[config.mk]
export PLATFORM = asap7
export DESIGN_NAME = pc_seq_ctrl
export DESIGN_NICKNAME = d
export VERILOG_FILES = /design/src/rtl/pc_seq_ctrl.sv
export SDC_FILE = /design/constraint.sdc
export NUM_CORES = 1
export LEC_CHECK = 0
export BUFFER_PORTS_ARGS = -buffer_cell BUFx2_ASAP7_75t_R
export CAP_MARGIN = 30
export CORE_AREA = 0.5 0.5 19.3 12
export CORNER = WC
export DETAILED_ROUTE_END_ITERATION = 6
export DIE_AREA = 0 0 19.8 12.5
export HOLD_SLACK_MARGIN = 10.0
export SLEW_MARGIN = 20
export SYNTH_ARGS = -nofsm -noshare
export SYNTH_HDL_FRONTEND = slang
export SYNTH_SLANG_ARGS = --single-unit
[constraint.sdc]
# times in ps, capacitances in fF
create_clock -name clk -period 680 [get_ports clk]
set_clock_uncertainty 20 [all_clocks]
set_input_delay 102 -clock clk [delete_from_list [all_inputs] [get_ports clk]]
set_output_delay 102 -clock clk [all_outputs]
set_load 3 [all_outputs]
[src/rtl/pc_seq_ctrl.sv]
// Fetch-stage PC sequencer: owns the fetch PC, picks reset/sequential/redirect/halt/trap sources.
// Optional misaligned-redirect trapping is enabled by defining PC_SEQ_TRAP_EN.
module pc_seq_ctrl #(
    parameter int unsigned         pc_width  = 32,
    parameter logic [pc_width-1:0] RESET_VEC = '0,
    parameter logic [pc_width-1:0] TRAP_VEC  = pc_width'(32'h0000_0100)
) (
    input  logic                clk,
    input  logic                pc_rst_n,
    input  logic [6:0]          id_opcode,
    input  logic [pc_width-1:0] id_pc,
    input  logic                id_valid,
    input  logic                stall,
    input  logic                redirect_valid,
    input  logic [pc_width-1:0] redirect_target,
    input  logic                resume,
    output logic [pc_width-1:0] pc_out,
    output logic                fetch_valid,
    output logic                flush_if_id,
    output logic                flush_id_ex,
    output logic                halted,
    output logic [pc_width-1:0] trap_epc
);

    typedef enum logic [1:0] {
        BOOT,
        RUN,
        HALT,
        TRAP
    } state_t;

    localparam logic [pc_width-1:0] PC_STEP     = pc_width'(4);
    localparam logic [pc_width-1:0] ALIGN_MASK  = ~pc_width'(3);
    localparam logic [6:0]          HALT_OPCODE = 7'h7F;

    state_t              state_q, state_d;
    logic [pc_width-1:0] pc_q, pc_d;
    logic                fetch_valid_q, fetch_valid_d;
    logic                halted_q, halted_d;
    logic [pc_width-1:0] resume_pc_q, resume_pc_d;
    logic                halt_hit;
    logic                trap_hit;

    assign halt_hit = id_valid && (id_opcode == HALT_OPCODE);

`ifdef PC_SEQ_TRAP_EN
    logic [pc_width-1:0] trap_epc_q, trap_epc_d;
    assign trap_hit = redirect_valid && (redirect_target[1:0] != 2'b00);
    assign trap_epc = trap_epc_q;
`else
    assign trap_hit = 1'b0;
    assign trap_epc = '0;
`endif

    // Flushes only ever fire from RUN; a redirect (or trap) kills both stages,
    // a halt only kills the younger instruction already fetched into IF/ID.
    always_comb begin
        flush_if_id = 1'b0;
        flush_id_ex = 1'b0;
        if (state_q == RUN) begin
            if (redirect_valid) begin
                flush_if_id = 1'b1;
                flush_id_ex = 1'b1;
            end else if (halt_hit) begin
                flush_if_id = 1'b1;
            end
        end
    end

    always_comb begin
        state_d       = state_q;
        pc_d          = pc_q;
        fetch_valid_d = fetch_valid_q;
        halted_d      = halted_q;
        resume_pc_d   = resume_pc_q;
`ifdef PC_SEQ_TRAP_EN
        trap_epc_d    = trap_epc_q;
`endif
        case (state_q)
            BOOT: begin
                state_d       = RUN;
                fetch_valid_d = 1'b1;
            end
            RUN: begin
                if (trap_hit) begin
                    state_d       = TRAP;
                    pc_d          = TRAP_VEC;
                    fetch_valid_d = 1'b1;
`ifdef PC_SEQ_TRAP_EN
                    trap_epc_d    = redirect_target;
`endif
                end else if (redirect_valid) begin
                    pc_d          = redirect_target & ALIGN_MASK;
                    fetch_valid_d = 1'b1;
                end else if (halt_hit) begin
                    state_d       = HALT;
                    fetch_valid_d = 1'b0;
                    halted_d      = 1'b1;
                    resume_pc_d   = id_pc + PC_STEP;
                end else if (stall) begin
                    fetch_valid_d = 1'b1;
                end else begin
                    pc_d          = pc_q + PC_STEP;
                    fetch_valid_d = 1'b1;
                end
            end
            // Redirects are ignored here: the older branch in EX resolved before the halt reached ID.
            HALT: begin
                if (resume) begin
                    state_d       = RUN;
                    pc_d          = resume_pc_q;
                    halted_d      = 1'b0;
                    fetch_valid_d = 1'b1;
                end
            end
            TRAP: begin
                state_d       = RUN;
                pc_d          = TRAP_VEC + PC_STEP;
                fetch_valid_d = 1'b1;
            end
            default: begin
                state_d = BOOT;
            end
        endcase
    end

    always_ff @(posedge clk or negedge pc_rst_n) begin
        if (!pc_rst_n) begin
            state_q       <= BOOT;
            pc_q          <= RESET_VEC;
            fetch_valid_q <= 1'b0;
            halted_q      <= 1'b0;
            resume_pc_q   <= '0;
`ifdef PC_SEQ_TRAP_EN
            trap_epc_q    <= '0;
`endif
        end else begin
            state_q       <= state_d;
            pc_q          <= pc_d;
            fetch_valid_q <= fetch_valid_d;
            halted_q      <= halted_d;
            resume_pc_q   <= resume_pc_d;
`ifdef PC_SEQ_TRAP_EN
            trap_epc_q    <= trap_epc_d;
`endif
        end
    end

    assign pc_out      = pc_q;
    assign fetch_valid = fetch_valid_q;
    assign halted      = halted_q;

endmodule

======== After elaboration in Yosys (flattened, before gate mapping) ========
Index checks and enable logic that the tools add are counted.
storage, ports and cells
  flip-flop bits (word level) ............. 68
  bits of input ports ..................... 77
  output and inout port bits .............. 68
operators by class
  add/subtract/negate cells ............... 2
  equal/unequal tests ..................... 9
  multiplexer cells ....................... 22
  bitwise gates (word level) .............. 1
  reduce and logical (&&, ||, !) cells .... 9
operator list
  cell                                                                   count
  32-bit 2-to-1 mux                                                      4
  32-bit one-hot mux with 3 select lines                                 1
  32-bit by 3-bit adder with 32-bit output, second input constant        2
  1-bit 2-to-1 mux                                                       11
  4-bit AND reduction                                                    2
  7-bit equality test, second input constant                             1
  2-bit 2-to-1 mux                                                       3
  2-bit inequality test, second input constant                           3
  3-bit inequality test, second input constant                           2
  2-bit one-hot mux with 3 select lines                                  1
  3-bit AND reduction                                                    2
  2-bit equality test, second input constant                             2
  1-bit one-hot mux with 3 select lines                                  1
  3-bit nonzero test                                                     1
  2-bit by 1-bit equality test with 1-bit output, second input constant  1
  2-bit zero test                                                        1
  1-bit one-hot mux with 2 select lines                                  1
  2-bit nonzero test                                                     1
  2-bit OR reduction                                                     1
  1-bit logical AND                                                      1
  1-bit NOT                                                              1

======== Longest topological paths before layout ========
Gate-level depths: netlist of run 1.
  depth in word-level cells ............... 5
  mapped depth ............................ 8
  mapped depth without buffers ............ 5

======== Least setup slack after synthesis of run 1 ========
No wires, ideal clock.
  kind .................................... register to register
  from .................................... register pc_q[5] (netlist: pc_out[5])
  to ...................................... register pc_q[25] (netlist: pc_out[25])
  setup time .............................. 37.8 ps
  data arrival time ....................... 447.0 ps
  path slack .............................. 175.1 ps
  stages on the path, launching flop included .. 7
  buffers on the path ..................... 1
  path through ............................ DFFASRHQNx1 > OR5x1 > BUFx3 > OR4x1 > OR4x1 > OA211x2 > OAI21x1
between the ends
  cells in the longest elaborated chain, start to end .. 5
RTL lines
  element                                   RTL line  source
  start, declared                           37        logic [pc_width-1:0] pc_q, pc_d;
  start signal, assigned                    139       pc_q <= pc_d;
  32-bit by 3-bit adder with 32-bit output  103       pc_d = pc_q + PC_STEP;
  32-bit 2-to-1 mux                         100       end else if (stall) begin
  32-bit 2-to-1 mux                         95        end else if (halt_hit) begin
  32-bit 2-to-1 mux                         92        end else if (redirect_valid) begin
  32-bit one-hot mux with 3 select lines    79        case (state_q)
No other way between the ends. The select of a mux whose other input is x is not followed.
A chain may end at the register's enable or synchronous reset.

======== Worst setup path after layout of run 1 ========
  from .................................... register pc_q[2] (netlist: pc_out[2])
  to ...................................... register pc_q[27] (netlist: pc_out[27])
The elaborated chain is that of the path after synthesis.

==> results.toml, run 1 <==
[detailed_routing]
viasPerCell = 7.417
dr.pass1.iters = 4
route.m4.wl_um = 241
first_iter_violations = 204
m3_length_um = 745
wl_um = 1849
wl_m2_um = 807
postRouteAntennaNets = 0
vias = 5963
drt-wirelength-per-cell_um = 2.300
route.detailed.drc = 0

[clock_tree]
cts_buffers = 9
postCtsHoldBufs = 0
clk_latency_ps = 95
cts_setup_buffers = 0
htreeDepth = 3
clock_path_buffers = 2
ctsRootBufferMaster = "BUFx4"
clk_pin_slew_worst_paths_ps = 38
cts_resized = 0
cts_tree = "built"
cts.sinks = 68

[worst_setup_path]
cp_data_required_time_ps = 720
cp_slowest_cell = "DFFASRHQNx1"
critical_path_class = "reg -> reg"
worst_setup_path_end_kind = "flip-flop"
r2r_cells = 5
cpPeakStageDelay_ps = 126
crit_fanout = 11
r2r-end = "pc_out[27]"
crit_buf_inv = 0
worst_path_dominant_cell_family = "simple AND/OR/NAND/NOR gates"
r2r_slack_ps = 99
worstPathCellList = "OR5x1, OR4x1, OR5x1, XNOR2x1, AOI221x1"
arrival_ps = 621
crit_path_start_kind = "flip-flop"
cpMostUsedCell = "OR5x1"
path_depth = 5
regToRegStartpoint = "pc_out[2]"

[power_and_ir_drop]
clockPowerShare = 0.283
p_int_uw = 144.8
p_seq_frac = 0.414
ir_drop_mv = 0.8519
power_switching_share = 0.3690
p_leak_uw = 0.8057
combinationalPowerShare = 0.303
p_sw_uw = 85.16
pwr_density_cell_nw_per_um2 = 2714

[sta]
fin_crit_ps = 581.1
setup_viol = 0
fin_setup_tns_ps = 0
slew_headroom = 0.2708
slew_viol_final = 0
rsz0062_at_grt = "false"
tightestPinTransition_ps = 233.3
fmaxAchievable_ghz = 1.721
post-route-period-util = 0.8545
finalHoldViolCount = 0

[worst_hold_path]
hold_path.class = "in -> async"

[floorplan]
start_util = 0.3426
dieArea_um2 = 247.5
die_w_um = 19.80
core.rowCount = 42
design.core.area_um2 = 212.5
io_pins = 145
chipHeight_um = 12.50

[grt]
grt_max_degree = 47
grt_overflow = 0
grt_usage = 0.09090
grt_pass1_wl_um = 2748
grt_pass1_vias = 5138

[layout]
drive_gt1_frac = 0.3778
area_growth_pct = 16.78
n_antenna_cell = 0
final_common_cell = "BUFx2"
final_cell_mix = "116 x BUFx2, 68 x DFFASRHQNx1, 68 x TIEHIx1, 58 x INVx1, 53 x OA21x2"
fill_cells = 1067
final_cells = 804
nets = 792

[placed_design]
place_congestion = 0.5824
hpwlAfterDp_um = 1418
port-buffer-count = 110
dp.cells = 786

[run_status]
status = "completed"

[run]
maxCapViolCount = 0

[yosys]
netlist_area_um2 = 72.80
synth_cells = 555
synth-main-ff-cell = "DFFASRHQNx1"
yosysSeqAreaShare = 0.3541
ys_types = 40
synth_area_per_cell_um2 = 0.1312
async_reset_ff_frac = 1.000
yosys_warnings = 1
synth-seq-cells = 68
==> worst max path at each step <==
stage / from / to / slack (ps)
4_1_cts: state_q[1] / pc_out[23] / 74
5_1_grt: pc_out[3] / pc_out[27] / 89
3_3_place_gp: state_q[1] / pc_out[23] / 92
6_report: pc_out[2] / pc_out[27] / 99
2_1_floorplan: pc_out[5] / pc_out[25] / 175
3_5_place_dp: state_q[1] / pc_out[23] / 80
==> flip-flops by register name, summed over array words and instances (netlist names) <==
name         count
pc_out          32
resume_pc_q     32
halted           1
state_q          2
fetch_valid      1
==> layer usage <==
| metal | vias to the layer above | share of wire | track usage |
|---|---|---|---|
| M3 | 515 | 0.40 | 0.1402 |
| M4 | 100 | 0.13 | 0.03541 |
| M5 | 0 | 0.030 | 0.01998 |
| M6 | 0 | 0 | 0 |
| M1 | 2146 | - | - |
| M2 | 3202 | 0.44 | 0.2540 |
| M7 | - | 0 | 0 |
==> metrics by stage <==
step,hold slack (ps),area [um^2],utilization,setup slack (ps),total power (uW)
after floorplan,53.75,77.08,-,175.1,148.7
after global placement,68.92,82.84,0.3899,92.05,166.2
after detailed placement,69.81,82.84,0.3899,80.37,167.1
after CTS,13.68,84.72,0.3987,74.26,230.9
after global routing,10.27,85.02,0.4001,89.17,238.4
final,11.10,85.02,0.4001,98.92,230.7
==> kinds of logic after synthesis <==
logic type      after synthesis  share of synthesized area
xor+xnor                     27                    0.05988
buf+inv                     129                     0.1106
flops                        68                     0.3541
other cells                   2                   0.001202
simple gates                163                     0.2099
compound gates              166                     0.2644
==> power by group through the flow <==
stage               logic, uW  registers, uW  clock network [uW]
floorplan                53.6           95.1                   0
global placement         68.9           97.3                   0
detailed placement       69.5           97.6                   0
CTS                      69.7           95.4                65.9
global route             73.2           96.2                69.0
finish                   69.8           95.6                65.4
==> area by class of cell <==
class	instances	area, um^2	area share
sequential	68	25.78	0.3032
tie	100	4.374	0.05145
multi-input combinational	356	38.90	0.4576
clock inverter	6	0.7582	0.008918
timing repair buffer	122	9.098	0.1070
clock buffer	10	1.123	0.01321
inverter	58	2.537	0.02984
tap	84	2.449	0.02881
==> synth_stat cells (all sizes together) (2+ instances only) <==
master | number | area (um^2)
OR3 | 19 | 1.677
OAI21 | 18 | 2.100
AND4 | 11 | 1.123
AO21 | 20 | 1.750
OR4 | 21 | 2.143
OA21 | 53 | 5.409
XNOR2 | 11 | 1.793
AO32 | 8 | 0.9331
OA222 | 2 | 0.3499
AO22 | 5 | 0.6561
OAI22 | 2 | 0.2916
AOI211 | 2 | 0.3499
XOR2 | 16 | 2.566
OA211 | 21 | 2.449
NAND2 | 46 | 4.024
DFFASRHQN | 68 | 25.78
AOI22 | 2 | 0.2916
AND3 | 20 | 1.750
AO221 | 7 | 1.021
OA22 | 3 | 0.4374
AND2 | 17 | 1.487
INV | 58 | 2.537
AOI21 | 16 | 1.866
OR5 | 3 | 0.3499
NOR3 | 2 | 0.3208
NOR2 | 6 | 0.5249
OR2 | 9 | 0.7873
BUF | 71 | 5.511
AOI221 | 5 | 1.021
AND5 | 8 | 0.9331
No activity file was read; power rests on OpenSTA's default activity.
==> inputs of run 2 (changes only) <==
==> constraint.sdc (replaced) <==
# times in ps, capacitances in fF
create_clock -name clk -period 465 [get_ports clk]
set_clock_uncertainty 20 [all_clocks]
set_input_delay 69.75 -clock clk [delete_from_list [all_inputs] [get_ports clk]]
set_output_delay 69.75 -clock clk [all_outputs]
set_load 3 [all_outputs]
==> run 2 against run 1 <==
- the flow now finishes with violations (setup timing)
- routed wire length grew 5.2%
- utilization is 2.8 points higher
- via count increased by 5.7%
- hold slack improved by 2.6 ps
- non-clock buffer count increased by 66
- count of clock-buffer cells in the layout stayed put
- first-iteration DRC count decreased by 29%
- critical path depth increased by 1
- critical endpoint is now pc_out[25]
==> results.toml, run 2 (synthesis gave the netlist of run 1 again) <==
[run_status]
status = "finished with violations"
violations = "setup timing"

[sta]
rsz0062_at_grt = "true"
slew_viol_final = 0
tightestPinTransition_ps = 111.3
post-route-period-util = 1.013
fin_ws_ps = -5.916
fmaxAchievable_ghz = 2.124
setup_viol = 4
finalHoldViolCount = 0
slew_headroom = 0.6523
fin_crit_ps = 470.9

[floorplan]
die_w_um = 19.80
io_pins = 145
core.rowCount = 42
chipHeight_um = 12.50
design.core.area_um2 = 212.5
dieArea_um2 = 247.5
start_util = 0.3426

[detailed_routing]
route.detailed.drc = 0
wl_um = 1946
drt-wirelength-per-cell_um = 2.237
dr.pass1.iters = 4
postRouteAntennaNets = 0
first_iter_violations = 145
vias = 6304
viasPerCell = 7.246

[layout]
final_common_cell = "BUFx2"
final_cells = 870
drive_gt1_frac = 0.4326
area_growth_pct = 24.95
final_cell_mix = "170 x BUFx2, 68 x DFFASRHQNx1, 68 x TIEHIx1, 57 x INVx1, 53 x OA21x2"
nets = 858
n_antenna_cell = 0
post-route-util = 0.4281

[worst_setup_path]
worst_setup_path_end_kind = "flip-flop"
crit_path_start_kind = "flip-flop"
arrival_ps = 514
crit_fanout = 4
cp_data_required_time_ps = 508
critical_path_class = "reg -> reg"

[run]
maxCapViolCount = 0

[power_and_ir_drop]
clockPowerShare = 0.280
p_int_uw = 221.2
ir_drop_mv = 1.470
p_leak_uw = 0.9081
p_sw_uw = 129.7
pwr_density_cell_nw_per_um2 = 3868
combinationalPowerShare = 0.341
power_switching_share = 0.3686
p_seq_frac = 0.379

[clock_tree]
cts_buffers = 9
clock_path_buffers = 2
clk_latency_ps = 95
ctsRootBufferMaster = "BUFx4"
htreeDepth = 3
cts.sinks = 68
cts_tree = "built"
clk_pin_slew_worst_paths_ps = 41

[grt]
grt_max_degree = 47
grt_overflow = 0
grt_pass1_vias = 5723
grt_pass1_wl_um = 2967
grt_usage = 0.09725

[placed_design]
hpwlAfterDp_um = 1525
port-buffer-count = 110
dp.cells = 833
place_congestion = 0.5912

[worst_hold_path]
hold_path.class = "in -> reg"
[run 2: stage by stage]
step / setup slack [ps] / hold slack (ps) / area, um^2 / power (uW) / setup TNS [ps]
4_1_cts: -3.833 / 12.87 / 90.38 / 350.8 / -8.362
3_3_place_gp: -11.85 / 65.67 / 86.71 / 251.1 / -29.67
2_1_floorplan: -36.66 / 21.50 / 77.16 / 217.3 / -126.7
3_5_place_dp: -14.23 / 67.68 / 86.71 / 252.4 / -49.92
6_report: -5.916 / 13.71 / 90.96 / 351.8 / -14.32
5_1_grt: -13.82 / 11.15 / 90.96 / 363.8 / -71.91
[run 2: final cells by class]
| class | instances | area [um^2] |
|---|---|---|
| Sequential cell | 68 | 25.78 |
| Clock buffer | 10 | 1.123 |
| Fill cell | 1121 | 121.5 |
| Tie cell | 100 | 4.374 |
| Inverter | 58 | 2.552 |
| Multi-Input combinational cell | 356 | 38.91 |
| Timing Repair Buffer | 188 | 14.52 |
| Clock inverter | 6 | 1.254 |
| Tap cell | 84 | 2.449 |
[run 2: power groups by stage]
stage / Combinational, uW / Sequential (uW) / Clock [uW]
5_1_grt: 125 / 134 / 104
3_3_place_gp: 115 / 136 / 0
2_1_floorplan: 78.2 / 139 / 0
3_5_place_dp: 116 / 137 / 0
6_report: 120 / 134 / 98.4
4_1_cts: 118 / 133 / 99.4
[run 2: final timing paths]
check                               start              end  slack [ps]  cells after the start
max                             pc_out[6]       pc_out[25]          -6                      6
min                              id_pc[8]   resume_pc_q[8]          14                      4
max reg2reg                     pc_out[6]       pc_out[25]          -6                      6
min reg2reg                resume_pc_q[6]   resume_pc_q[6]          67                      1
max in group asynchronous        pc_rst_n  resume_pc_q[31]         269                      6
min in group asynchronous        pc_rst_n       pc_out[19]          27                      4
[run 2: per-layer routing]
metal	share of wire	track usage	wire length, um	up-vias
M7	0	0	0	-
M6	0	0	0	0
M5	0.025	0.01722	48	0
M3	0.41	0.1625	793	525
M4	0.14	0.04450	281	96
M1	-	-	-	2277
M2	0.42	0.2546	823	3406
[run 2: critical path, stage by stage, from the launching register on]
cell and delay, ps:
DFFASRHQNx1 98, OR5x1 84, BUFx3 37, OR4x1 64, OR4x1 59, OA211x2 58
OAI21x1 21
[run 2: timing repair]
action	CTS	global route
resized for setup	3	2
hold endpoints to repair	49	0
setup buffers	1	3
hold buffers	16	0
endpoints found under the setup margin	13	13
pin swaps	3	7
==> inputs of run 3 (changes only) <==
--- a/config.mk
+++ b/config.mk
@@ -5,12 +5,13 @@
 export SDC_FILE = /design/constraint.sdc
 export NUM_CORES = 1
 export LEC_CHECK = 0
+export ABC_AREA = 1
 export BUFFER_PORTS_ARGS = -buffer_cell BUFx2_ASAP7_75t_R
 export CAP_MARGIN = 30
-export CORE_AREA = 0.5 0.5 19.3 12
+export CORE_AREA = 0.5 0.5 20 12.5
 export CORNER = WC
 export DETAILED_ROUTE_END_ITERATION = 6
-export DIE_AREA = 0 0 19.8 12.5
+export DIE_AREA = 0 0 20.5 13
 export HOLD_SLACK_MARGIN = 10.0
 export SLEW_MARGIN = 20
 export SYNTH_ARGS = -nofsm -noshare
==> run 3 against run 2 <==
- the flow now finishes without violations
- hold slack got worse by 0.059 ps
- die area increased by 7.7%
- worst setup slack improved by 25 ps
- via count decreased by 1.6%
- first-iteration DRC count decreased by 39%
- clock power decreased by 4.0%
- register-to-register slack improved by 25 ps
==> results.toml, run 3 <==
[run_status]
status = "completed"

[worst_setup_path]
r2r_slack_ps = 19
critical_path_class = "reg -> out"
regToRegStartpoint = "state_q[1]"
cp-startpoint = "state_q[0]"
cpPeakStageDelay_ps = 111
r2r_cells = 9
r2r-end = "pc_out[15]"
cp_slowest_cell = "DFFASRHQNx1"
crit_path_start_kind = "flip-flop"
arrival_ps = 356
worst_setup_path_end_kind = "primary output"
worstPathCellList = "BUFx3, INVx1, AND3x1, BUFx2"
crit_fanout = 4
cp_data_required_time_ps = 375
crit_end = "flush_id_ex"

[floorplan]
chipHeight_um = 13
io_pins = 145
core.rowCount = 44
start_util = 0.3420
die_w_um = 20.50
dieArea_um2 = 266.5
design.core.area_um2 = 230.9

[yosys]
synthSimpleGateAreaFrac = 0.2713
synth_comb_area_leader = "simple AND/OR/NAND/NOR gates"
synth-main-ff-cell = "DFFASRHQNx1"
synth.most_common_cell = "NOR2x1"
synthXorXnorAreaFrac = 0.05500
yosysTopAreaCellShare = 0.3263
synth_cells = 613
synthAdderAreaFrac = 0
yosysSeqAreaShare = 0.3263
synth_top_area_cell = "DFFASRHQNx1"
synth_area_leaders = "DFFASRHQNx1 33%, NOR2x1 7.8%, OAI21x1 6.3%, OA21x2 5.7%, AND2x2 4.7%"
async_reset_ff_frac = 1.000
synth_area_per_cell_um2 = 0.1289
synth-seq-cells = 68
synth_commonest_cells = "70 x NOR2x1, 68 x DFFASRHQNx1, 52 x INVx1"
netlist_area_um2 = 78.99
ys_types = 38
synth_compound_area_frac = 0.2486
yosys_warnings = 1

[detailed_routing]
route.detailed.drc = 0
first_iter_violations = 89
dr.pass1.iters = 3
vias = 6201
m3_length_um = 721
wl_um = 1863
route.m4.wl_um = 178
drt-wirelength-per-cell_um = 1.955
postRouteAntennaNets = 0
wl_m2_um = 915
viasPerCell = 6.507

[sta]
setup_viol = 0
fmaxAchievable_ghz = 2.242
post-route-period-util = 0.9590
slew_viol_final = 0
fin_setup_tns_ps = 0
fin_crit_ps = 446.0
finalHoldViolCount = 0
tightestPinTransition_ps = 210.4
slew_headroom = 0.3424
rsz0062_at_grt = "false"

[layout]
final_cell_mix = "182 x BUFx2, 70 x NOR2x1, 68 x DFFASRHQNx1, 68 x TIEHIx1, 52 x INVx1"
final_cells = 953
n_antenna_cell = 0
final_common_cell = "BUFx2"
final_area_um2 = 97.22
post-route-util = 0.4210
area_growth_pct = 23.07
drive_gt1_frac = 0.4058
nets = 937

[placed_design]
place_congestion = 0.5518
dpl_cell_area_um2 = 91.82
hpwlAfterDp_um = 1479
port-buffer-count = 110
dp.cells = 889

[power_and_ir_drop]
pwr_density_cell_nw_per_um2 = 3904
p_leak_uw = 0.9935
ir_drop_mv = 1.302

[run]
maxCapViolCount = 0

[grt]
grt_usage = 0.08628
grt_pass1_wl_um = 2799
grt_pass1_vias = 5307
grt_max_degree = 56
grt_overflow = 0

[worst_hold_path]
hold_path.class = "in -> async"

[clock_tree]
cts_tree = "built"
ctsRootBufferMaster = "BUFx4"
cts_buffers = 9
clk_pin_slew_worst_paths_ps = 35
cts.sinks = 68
clk_latency_ps = 94
clock_path_buffers = 2
htreeDepth = 3
run 3: layout make-up:
class | count | area [um^2]
clock buffer | 11 | 1.268
clock inverter | 5 | 0.4228
fill | 1262 | 133.7
inverter | 60 | 2.770
multi-input combinational | 427 | 45.43
sequential | 68 | 25.78
tap | 88 | 2.566
tie | 100 | 4.374
timing repair buffer | 194 | 14.61
run 3: power breakdown:
| part | total, uW | switching [uW] | internal, uW |
|---|---|---|---|
| Sequential | 145 | 12.3 | 133 |
| Combinational | 140 | 76.9 | 61.9 |
| Clock | 94.5 | 51.7 | 42.7 |
| Total | 380 | 141 | 238 |
run 3: per-layer routing:
metal	up-vias	part of all wire	global-route usage
M1	2393	-	-
M2	3329	0.49	0.2514
M3	385	0.39	0.1315
M4	94	0.096	0.02702
M5	0	0.025	0.01596
M6	0	0	0
M7	-	0	0
run 3: metrics by stage:
| step | setup WS (ps) | total power, uW | hold WS [ps] |
|---|---|---|---|
| after floorplan | 15.58 | 247.9 | 21.50 |
| after CTS | 7.963 | 380.5 | 10.06 |
| after global placement | 13.44 | 282.5 | 62.35 |
| after detailed placement | 9.437 | 282.9 | 62.98 |
| after global routing | 1.721 | 393.3 | 10.66 |
| final | 19.05 | 379.5 | 13.65 |
run 3: worst min-delay path by stage:
stage | to | startpoint | slack [ps]
2_1_floorplan | fetch_valid | pc_rst_n | 22
3_3_place_gp | pc_out[0] | pc_out[0] | 62
3_5_place_dp | pc_out[0] | pc_out[0] | 63
4_1_cts | pc_out[10] | redirect_target[10] | 10
5_1_grt | resume_pc_q[15] | id_pc[15] | 11
6_report | resume_pc_q[0] | pc_rst_n | 14
run 3: critical path, delay by kind of cell, from the launching register on:
family / cells / cell delay [ps]
flip-flops: 1 / 111
buffers and inverters: 3 / 107
AND/OR/NAND/NOR: 1 / 44
run 3: cells by family (layout without fill, tap and decap cells):
family	after synthesis	in the layout
simple gates	221	221
other cells	2	100
buf+inv	116	270
flops	68	68
compound gates	179	179
xor+xnor	27	27
run 3: repair_timing:
action,in CTS,in global routing
resized for setup,0,6
cloned,0,0
endpoints found under the setup margin,1,18
setup buffers,5,1
hold buffers,38,4
endpoints found under the hold margin,63,4
